==> src/rtl/mux_rr_if.sv <==
// mux_rr_if: channel-packed request side and registered output beat for mux_rr_reg.
interface mux_rr_if #(
    parameter int WIDTH    = 53,
    parameter int CHANNELS = 4
);
    localparam int SELW = $clog2(CHANNELS);
    logic [CHANNELS*WIDTH-1:0] in_data;
    logic [CHANNELS-1:0]       in_valid;
    logic [CHANNELS-1:0]       in_ready;
    logic [WIDTH-1:0]          out_data;
    logic [SELW-1:0]           out_sel;
    logic                      out_valid;
    logic                      out_ready;
    modport master (output in_data, in_valid, out_ready, input in_ready, out_data, out_sel, out_valid);
    modport slave  (input in_data, in_valid, out_ready, output in_ready, out_data, out_sel, out_valid);
endinterface

==> src/rtl/mux_rr_reg.sv <==
// mux_rr_reg: N-channel arbitrating mux with one registered output beat.
// Round-robin with MUX_RR_ROUND_ROBIN_EN defined, otherwise fixed priority (lowest index wins).
module mux_rr_reg #(
    parameter int WIDTH    = 53,
    parameter int CHANNELS = 4
) (
    input  logic     clk,
    input  logic     reset_n,
    mux_rr_if.slave  bus
);
    localparam int SELW = $clog2(CHANNELS);
    logic [WIDTH-1:0] out_data_q, out_data_d;
    logic [SELW-1:0]  out_sel_q, out_sel_d;
    logic             out_valid_q, out_valid_d;
    logic [SELW-1:0]  gnt, idx;
    logic             found, load;
`ifdef MUX_RR_ROUND_ROBIN_EN
    logic [SELW-1:0]  ptr_q, ptr_d;
`endif
    always_comb begin
        gnt   = '0;
        idx   = '0;
        found = 1'b0;
        for (int k = 0; k < CHANNELS; k++) begin
`ifdef MUX_RR_ROUND_ROBIN_EN
            // explicit wrap keeps non-power-of-two channel counts in range
            idx = (k != 0 && ptr_q >= SELW'(CHANNELS - k)) ? ptr_q - SELW'(CHANNELS - k) : ptr_q + SELW'(k);
`else
            idx = SELW'(k);
`endif
            if (!found && bus.in_valid[idx]) begin
                gnt   = idx;
                found = 1'b1;
            end
        end
        load         = reset_n && (!out_valid_q || bus.out_ready) && found;
        bus.in_ready = load ? (CHANNELS'(1) << gnt) : '0;
        out_data_d   = load ? bus.in_data[int'(gnt) * WIDTH +: WIDTH] : out_data_q;
        out_sel_d    = load ? gnt : out_sel_q;
        out_valid_d  = load ? 1'b1 : (bus.out_ready ? 1'b0 : out_valid_q);
`ifdef MUX_RR_ROUND_ROBIN_EN
        ptr_d        = load ? ((gnt == SELW'(CHANNELS - 1)) ? '0 : gnt + 1'b1) : ptr_q;
`endif
    end
    always_ff @(posedge clk) begin
        if (!reset_n) begin
            out_data_q  <= '0;
            out_sel_q   <= '0;
            out_valid_q <= 1'b0;
        end else begin
            out_data_q  <= out_data_d;
            out_sel_q   <= out_sel_d;
            out_valid_q <= out_valid_d;
        end
    end
`ifdef MUX_RR_ROUND_ROBIN_EN
    always_ff @(posedge clk) begin
        if (!reset_n) ptr_q <= '0;
        else ptr_q <= ptr_d;
    end
`endif
    assign bus.out_data  = out_data_q;
    assign bus.out_sel   = out_sel_q;
    assign bus.out_valid = out_valid_q;
endmodule

==> src/flat_wrapper.sv <==
// flat-port wrapper written by rule: the top's interface ports become plain ports
module mux_rr_reg_flat 
#(
    parameter int WIDTH    = 53,
    parameter int CHANNELS = 4
)
  (clk, reset_n, bus_in_data, bus_in_valid, bus_out_ready, bus_in_ready, bus_out_data, bus_out_sel, bus_out_valid);
  mux_rr_if #(.WIDTH(WIDTH), .CHANNELS(CHANNELS)) bus_i ();
  input  logic clk;
  input  logic reset_n;
  input wire logic [$bits(bus_i.in_data)-1:0] bus_in_data;
  input wire logic [$bits(bus_i.in_valid)-1:0] bus_in_valid;
  input wire logic [$bits(bus_i.out_ready)-1:0] bus_out_ready;
  output wire logic [$bits(bus_i.in_ready)-1:0] bus_in_ready;
  output wire logic [$bits(bus_i.out_data)-1:0] bus_out_data;
  output wire logic [$bits(bus_i.out_sel)-1:0] bus_out_sel;
  output wire logic [$bits(bus_i.out_valid)-1:0] bus_out_valid;
  assign bus_i.in_data = bus_in_data;
  assign bus_i.in_valid = bus_in_valid;
  assign bus_i.out_ready = bus_out_ready;
  assign bus_in_ready = bus_i.in_ready;
  assign bus_out_data = bus_i.out_data;
  assign bus_out_sel = bus_i.out_sel;
  assign bus_out_valid = bus_i.out_valid;
  mux_rr_reg #(.WIDTH(WIDTH), .CHANNELS(CHANNELS)) u_core (.clk(clk), .reset_n(reset_n), .bus(bus_i));
endmodule
==> config.mk <==
export PLATFORM = ihp-sg13g2
export DESIGN_NAME = mux_rr_reg_flat
export DESIGN_NICKNAME = d
export VERILOG_FILES = /design/src/rtl/mux_rr_if.sv /design/src/rtl/mux_rr_reg.sv /design/src/flat_wrapper.sv
export SDC_FILE = /design/constraint.sdc
export NUM_CORES = 1
export LEC_CHECK = 0
export ABC_AREA = 1
export BUFFER_PORTS_ARGS = -buffer_cell sg13g2_buf_4
export CAP_MARGIN = 40
export CORE_MARGIN = 20
export CORE_UTILIZATION = 37
export CTS_BUF_LIST = sg13g2_buf_4 sg13g2_buf_8
export CTS_CLUSTER_DIAMETER = 40
export DETAILED_ROUTE_END_ITERATION = 16
export GPL_ROUTABILITY_DRIVEN = 0
export HOLD_SLACK_MARGIN = 0.08
export PLACE_DENSITY = 0.74
export SLEW_MARGIN = 20
export SYNTH_ARGS = -nofsm -noshare
export SYNTH_HDL_FRONTEND = slang
export SYNTH_SLANG_ARGS = --single-unit
==> constraint.sdc <==
create_clock -name clk -period 1.46 [get_ports clk]
set_clock_uncertainty 0.05 [all_clocks]
set_input_delay 0.073 -clock clk [delete_from_list [all_inputs] [get_ports clk]]
set_output_delay 0.073 -clock clk [all_outputs]
set_load 0.005 [all_outputs]
==> metrics.txt, run 1 <==
post-route setup slack=0.254 ns; pwr dens=322 mW/mm^2; WP buf/inv=3; TritonCTS clock tree=done; CP startpoint kind=flop; Crit Path Max Fanout=8; drt drc=0; Tap Cells=0; Critical Path Max Stage Delay=0.19 ns; Final Non-Filler Cells=between 1,000 and 1,500; initial antenna violation count=0; Yosys top cell by area=dfrbpq_1; Final Routed Wirelength=27,900 um; critical path class=flop to flop; Seq/Total Area, Yosys=0.327; kind of cell adding the most delay to the critical path=buffers and inverters; DRT antenna net count=0; pins over their fanout limit=0; Ys Warns=1; DP HPWL=23,800 um; Slew headroom=0.898; Row Count=39; total iterations of the first detailed-routing run=4; Worst setup EP type=flop; post-DR wirelength/cell=about 24 um; largest net degree at the start of global routing=9; leading post-synthesis cells by cell area=dfrbpq_1 (33%), nand3_1 (17%), nand2_1 (16%), inv_1 (7.4%), o21ai_1 (6.2%); dominant synthesized flop cell=dfrbpq_1; Sequential Power Share=0.536; Num CTS Buffers=9; Slew Limit Fails=0; placed cell area=about 0.013 sq mm; Initial Util=0.379; commonest cells in the netlist=nand2_1 (184), nand3_1 (160), inv_1 (114), o21ai_1 (57); Logic pwr share=0.278; RSZ-0062 raised after global routing=false; pre-CTS setup slack=-0.0589 ns; CTS Root Cell=buf_8; max cap viols=0; peak supply drop=10.9 mV; Finish-stage setup viols=0; H-tree Lvls=3; # IOs=around 280; number of synthesized register bits=56; clock share of power=0.186; CP cell instances=inv_1 -> nor2_1 -> nor2_1 -> o21ai_1 -> buf_4 -> buf_1 -> a21oi_1 -> nand2_1 -> nand2_1; Yosys cell types=17; fillers=between 1,000 and 1,500; Synth Cell Area=0.00839 sq mm; number of antenna repair diodes=0; vias in the first global route=6,072; wire length on Metal4=476 um; minimum clock period=about 1.2 ns; switch share=0.214; top cell type's share of synthesized area=0.327; post-CTS resize count=0; period utilization=0.826; leakage=about 0.63 uW; Metal3 WL=13,000 um; synthesized area per cell=11.5 sq um; Cells after DPL=~1,100; Iteration-0 DRC Markers=276; Internal=3460 uW; Critical Path AT=1.22 ns; slowest stage cell, crit path=dfrbpq_1; Clock Path Buffers=2; Slew @ Worst Pin=about 0.25 ns; layout cell share with drive strength beyond 1=0.310; Via Count=approximately 5,700; GRT Util Overall=0.103; Die Ht=191 um; Clock Latency Late Sink=approximately 0.18 ns; Final Net Count=1,365; Syn Inst Count=727; status=complete, no violations; Area Overhead vs Synth=62.9%; Chip Width=about 190 um; clk sink count=56; first-pass GRT wire length=42,000 um; most common cell in the netlist=nand2_1; core area=0.0221 sq mm; Design Area, Final=0.0137 sq mm; IO buf count=278; Clock Pin Slew Worst Setup and Hold Paths=0.03 ns; WHS=a little over 0.09 ns; Hold Vio Cnt, Final=0; Critical Path RT=between 1 and 1.5 ns; die area=0.0363 sq mm; wire length on Metal2=14,400 um; via/cell ratio=4.96; HP Class=input pin to flop; fmax=0.829 GHz; P_sw=941 uW; total grt overflow=0
## registers in the layout, summed over array words and instances (netlist names)
register / flops
u_core.bus.out_data: 53
u_core.bus.out_sel: 2
u_core.bus.out_valid: 1
## worst reg2reg max path, stage delays in order, from the launching register on
cell      delay, ns
dfrbpq_1       0.19
inv_1          0.04
nor2_1         0.10
nor2_1         0.07
o21ai_1        0.11
buf_4          0.19
buf_1          0.17
a21oi_1        0.07
nand2_1        0.05
nand2_1        0.06
## final timing paths
check	end	startpoint	cells past startpoint	slack, ns
setup / recovery	u_core.bus.out_data[33]	u_core.bus.out_valid	9	0.25
hold / removal	u_core.bus.out_data[19]	bus_in_data[72]	5	0.09
setup reg to reg	u_core.bus.out_data[33]	u_core.bus.out_valid	9	0.25
hold reg to reg	u_core.bus.out_sel[1]	u_core.bus.out_sel[1]	2	0.25
## kinds of logic (layout without fill, tap and decap cells)
| family | after synthesis | after routing | synth area share |
|---|---|---|---|
| AND/OR/NAND/NOR | 382 | 382 | 0.379 |
| buffers and inverters | 175 | 537 | 0.171 |
| AO/OA/AOI/OAI | 113 | 113 | 0.122 |
| flip-flops | 56 | 56 | 0.327 |
| other | 1 | 56 | 0.000865 |
## through the flow
stage / TNS [ns] / util / power [uW]
final: 0 / 0.617 / 4400
after global routing: 0 / 0.617 / 4610
after CTS: 0 / 0.616 / 4420
after detailed placement: -0.421 / 0.591 / 3560
after global placement: -1.62 / 0.591 / 3540
after floorplan: 0 / - / 2840
## timing repair
item | CTS | global route
hold buffers | 20 | 0
setup buffers | 0 | 3
hold endpoints to repair | 20 | 0
endpoints found under the setup margin | 0 | 8
## final cells by class
type                            count  area [sq um]  share of cell area
Timing Repair Buffer              412          5460               0.399
Multi-Input combinational cell    495          4210               0.308
Sequential cell                    56          2740               0.201
Inverter                          116           642              0.0470
Tie cell                           56           406              0.0297
Clock buffer                        9           212              0.0155
## metal layers
layer	share of wire	up-vias	track usage
Metal5	0	-	0
Metal2	0.52	2457	0.249
Metal3	0.47	81	0.171
Metal4	0.017	2	0
Metal1	-	3137	-
## cells in the final DEF (no fill, tap or decap), drive strengths merged
cell type,netlist,routed
nand2,215,215
dlygate4sd3,0,20
o21ai,57,57
dfrbpq,56,56
tiehi,1,56
a21oi,56,56
nand3,160,160
nor2,6,6
buf,59,401
nor4,1,1
inv,116,116
## power by group through the flow
stage	sequential [uW]	combinational, uW	clock, uW
detailed placement	2380	1180	0
floorplan	2360	480	0
finish	2360	1220	819
global placement	2370	1170	0
global route	2370	1340	899
CTS	2360	1220	841
Note: power is estimated with default switching activity, not from simulation.
==> run 2, diff against run 1 <==
- PLACE_DENSITY: 0.74 -> 0.77
- clock period: 1.46 -> 1 ns (I/O delays scaled with it)
==> run 2 against run 1 <==
  * The flow now finishes with violations (setup timing)
  * Die area stayed put
  * Register-to-register slack worse by 0.30 ns
  * Sequential share of layout area down 2.9 points
  * Setup slack worse by 0.30 ns
  * Clock power up 48%
  * Critical endpoint is now u_core.bus.out_data[4]
  * Via count increased by 11%
==> metrics.txt, run 2 (same netlist as run 1, synthesis figures left out) <==
failing checks=setup timing; GRT Util Overall=0.114; Hold Vio Cnt, Final=0; Logic pwr share=0.332; Critical Path AT=1.06 ns; Finish-stage setup viols=51; minimum clock period=1.05 ns; Via Count=6,314; clock share of power=0.174; Num CTS Buffers=9; TritonCTS clock tree=done; Internal=5420 uW; CTS Root Cell=buf_8; total iterations of the first detailed-routing run=4; HP Class=input pin to flop; total grt overflow=0; Post-Route Utilization=0.721; Die Ht=191 um; critical path class=flop to flop; # IOs=roughly 280; number of antenna repair diodes=0; Sequential Power Share=0.494; RSZ-0062 raised after global routing=true; largest net degree at the start of global routing=9; switch share=0.221; post-route setup slack=-0.0455 ns; Reg area=about 0.0027 sq mm; Iteration-0 DRC Markers=468; max cap viols=0; WHS Path Cells=5; HP Start=bus_in_data[88]; Row Count=39; Tap Cells=0; pwr dens=roughly 440 mW/mm^2; period utilization=1.05; Crit Path Max Fanout=8; Critical Path RT=1.01 ns; WHS=between 0.09 and 0.1 ns; Slew Limit Fails=0; Area Overhead vs Synth=90.3%; R2R Setup Slk=-0.05 ns; core area=0.0221 sq mm; initial antenna violation count=0; pins over their fanout limit=0; DP HPWL=between 20,000 and 25,000 um; Clock Path Buffers=2; H-tree Lvls=3; setup TNS=-1.05 ns; commonest cells after routing, fill and taps aside=buf_4 (285), nand3_1 (160), nand2_1 (155); Multi-input gate area=approximately 0.0045 sq mm; Clock Pin Slew Worst Setup and Hold Paths=0.03 ns; post-DR wirelength/cell=26.1 um; most common library cell in the layout ignoring fill and taps=buf_4; vias in the first global route=6,380; Hold Path End=u_core.bus.out_data[35]; leakage=approximately 0.56 uW; fmax=0.956 GHz; drt drc=0; peak supply drop=around 20 mV; Slew headroom=0.920; via/cell ratio=5.20; reg2reg end=u_core.bus.out_data[4]; Initial Util=0.379; Chip Width=~190 um; Final Net Count=roughly 1,400; CP startpoint kind=flop; total power=around 7000 uW; Clock Latency Late Sink=0.18 ns; P_sw=between 1500 and 2000 uW; status=finished, violations left; Final Routed Wirelength=31,700 um; Worst setup EP type=flop; fillers=1,019; worst r2r src=u_core.bus.out_valid; Slew @ Worst Pin=0.200 ns; die area=0.0363 sq mm; IO buf count=278; pre-CTS setup slack=-0.435 ns; worst reg-to-reg path cell count=10; clk sink count=56; max reg flops=53; layout cell share with drive strength beyond 1=0.375; DRT antenna net count=0; first-pass GRT wire length=~46,000 um
## run 2: what timing repair did
item / CTS / global route
setup endpoints to repair: 52 / 58
pin swaps: 20 / 21
endpoints found under the hold margin: 48 / 0
setup buffers: 3 / 4
gates resized for setup: 53 / 44
hold buffers: 71 / 0
## run 2: per-stage QoR
| stage | cells | instance area [sq um] |
|---|---|---|
| after global placement | 1124 | 13800 |
| after CTS | 1210 | 15600 |
| after detailed placement | 1128 | 13900 |
| after global routing | 1214 | 16000 |
| final | 1214 | 16000 |
| after floorplan | 782 | 8790 |
## run 2: area by class of cell
class                   instances  area share
clock buffers                   9      0.0133
inverters                     116      0.0403
multi-input cells             495       0.280
flip-flops and latches         56       0.172
tie cells                      56      0.0254
repair buffers                482       0.469
## run 2: worst max path at each step
stage | cells after the start | slack (ns) | endpoint | start
after floorplan | 10 | 0.05 | u_core.bus.out_data[40] | u_core.bus.out_valid
after global placement | 11 | -0.1 | u_core.bus.out_data[28] | bus_in_valid[0]
after detailed placement | 13 | -0.44 | u_core.bus.out_data[42] | bus_in_valid[0]
after CTS | 9 | -0.04 | u_core.bus.out_data[8] | u_core.bus.out_valid
after global routing | 9 | -0.12 | u_core.bus.out_data[12] | u_core.bus.out_valid
final | 10 | -0.05 | u_core.bus.out_data[4] | u_core.bus.out_valid
## run 2: power by group through the flow
stage,registers (uW),clock network [uW],logic (uW)
5_1_grt,3460,1330,2480
3_3_place_gp,3460,0,1870
4_1_cts,3440,1250,2190
3_5_place_dp,3470,0,1900
2_1_floorplan,3450,0,701
6_report,3440,1210,2310
## run 2: per-layer routing
metal,GRT usage,wire (um)
Metal5,0,0
Metal4,0.00532,1500
Metal3,0.168,13300
Metal2,0.299,17000
## run 2: critical path, cell delays in order (launching register included)
cell	delay [ns]
dfrbpq_2	0.18
inv_2	0.03
nor2_2	0.04
nor2_2	0.06
o21ai_1	0.09
buf_8	0.13
buf_16	0.10
buf_16	0.08
a21oi_2	0.06
nand2_2	0.06
nand2_2	0.04
==> run 3, diff against run 2 <==
- CORE_MARGIN: 20 -> 24
- PLACE_DENSITY: 0.77 -> 0.65
==> run 3 against run 2 <==
  * The flow still finishes with violations (setup timing)
  * Register-to-register slack lost 0.03 ns
  * Core utilization down 1.1 points
  * Count of clock-buffer cells in the layout did not move
  * Combinational power decreased by 3%
  * Maximum frequency fell by 2.5%
  * Critical endpoint is now u_core.bus.out_data[38]
  * Via count shrank 6.4%
  * Sequential power is essentially flat
  * Final cell count down 0.58%
  * Routed wire length fell by 2.3%
  * First-iteration DRC count is 30% lower
  * Largest cell class unchanged
==> metrics.txt, run 3 (same netlist as run 1, synthesis figures left out) <==
status=finished, violations left; failing checks=setup timing; CTS Root Cell=buf_8; pins over their fanout limit=0; Iteration-0 DRC Markers=327; Final Non-Filler Cells=1,207; Finish-stage setup viols=42; post-route setup slack=-0.0725 ns; most common library cell in the layout ignoring fill and taps=buf_4; drt drc=0; total grt overflow=0; first-pass GRT wire length=45,200 um; post-DR wirelength/cell=25.7 um; total iterations of the first detailed-routing run=4; TritonCTS clock tree=done; fillers=1,170; GRT Metal3 Usage=0.162; Slew headroom=0.921; largest net degree at the start of global routing=9; Metal2 GRT Util=0.256; DRT antenna net count=0; CP startpoint kind=flop; Critical Path RT=1.02 ns; minimum clock period=1.07 ns; Reg area=0.00275 sq mm; HP Class=input pin to flop; Initial Util=0.379; period utilization=1.07; leakage=0.546 uW; R2R Setup Slk=-0.07 ns; # IOs=between 200 and 300; Multi-input gate area=0.00446 sq mm; GRT Util Overall=0.104; H-tree Lvls=3; peak supply drop=12.5 mV; clk sink count=56; Clock Pin Slew Worst Setup and Hold Paths=roughly 0.030 ns; core area=0.0221 sq mm; Row Count=39; die area=about 0.039 sq mm; initial antenna violation count=0; setup TNS=-1.35 ns; Most Used Layer, Global Route=Metal2; Tap Cells=0; Slew Limit Fails=0; IO buf count=278; vias in the first global route=6,243; Die Ht=199 um; max cap viols=0; Via Count=5,907; GR Util Metal4=0.00712; Worst setup EP type=flop; Crit Path Max Fanout=5; critical path class=flop to flop; RSZ-0062 raised after global routing=true; max reg flops=53; fmax=0.932 GHz; Critical Path AT=1.09 ns; Hold Vio Cnt, Final=0; Slew @ Worst Pin=0.198 ns; via/cell ratio=4.89; number of antenna repair diodes=0; commonest cells after routing, fill and taps aside=buf_4 (289), nand2_1 (168), nand3_1 (160); Clock Latency Late Sink=0.18 ns; Num CTS Buffers=9; Chip Width=between 150 and 200 um; Area Overhead vs Synth=87.5%; Cells after DPL=between 1,000 and 1,500; pwr dens=about 440 mW/mm^2; Clock Path Buffers=2; DP HPWL=25,300 um; Final Net Count=roughly 1,400; layout cell share with drive strength beyond 1=0.379; Final Routed Wirelength=31,000 um
[run 3: worst max-delay path, stage by stage, from the launching register on]
cell	delay, ns
dfrbpq_2	0.19
inv_2	0.03
nor2_2	0.07
nor2_2	0.05
o21ai_1	0.09
buf_4	0.19
buf_2	0.10
buf_1	0.07
a21oi_1	0.03
nand2_1	0.05
nand2_1	0.05
[run 3: final timing paths]
kind | start | end | cells after the start
setup / recovery | u_core.bus.out_valid | u_core.bus.out_data[38] | 10
hold / removal | bus_in_data[141] | u_core.bus.out_data[35] | 5
setup reg to reg | u_core.bus.out_valid | u_core.bus.out_data[38] | 10
hold reg to reg | u_core.bus.out_data[18] | u_core.bus.out_data[18] | 2
[run 3: routing by layer]
| metal | vias to the layer above | wire (um) |
|---|---|---|
| Metal4 | 2 | 1050 |
| Metal1 | 3259 | - |
| Metal5 | - | 7 |
| Metal2 | 2537 | 16600 |
| Metal3 | 109 | 13300 |
[run 3: power breakdown]
| group | internal, uW | switching (uW) |
|---|---|---|
| Combinational | 1380 | 856 |
| Sequential | 3350 | 94.9 |
| Clock | 663 | 546 |
[run 3: what timing repair did]
item	CTS	global route
hold buffers	69	0
setup endpoints to repair	53	60
setup buffers	6	4
gates resized for setup	36	51
endpoints found under the hold margin	53	0
pin swaps	4	12
[run 3: final cells by class]
cell class                 count  area share
clock buffer                   9      0.0135
tie                           56      0.0258
inverter                     116      0.0413
multi-input combinational    495       0.283
timing repair buffer         475       0.462
sequential                    56       0.174
[run 3: through the flow]
stage / instance area, sq um / hold slack, ns / worst slack [ns] / util / total power (uW)
after global placement: 13700 / 0.172 / -0.102 / 0.620 / 5330
after floorplan: 8790 / 0.0804 / 0.0499 / - / 4150
after CTS: 15400 / 0.0713 / -0.0521 / 0.695 / 6830
after global routing: 15700 / 0.0939 / -0.144 / 0.711 / 7210
after detailed placement: 13700 / 0.176 / -0.139 / 0.620 / 5340
final: 15700 / 0.0973 / -0.0725 / 0.711 / 6880
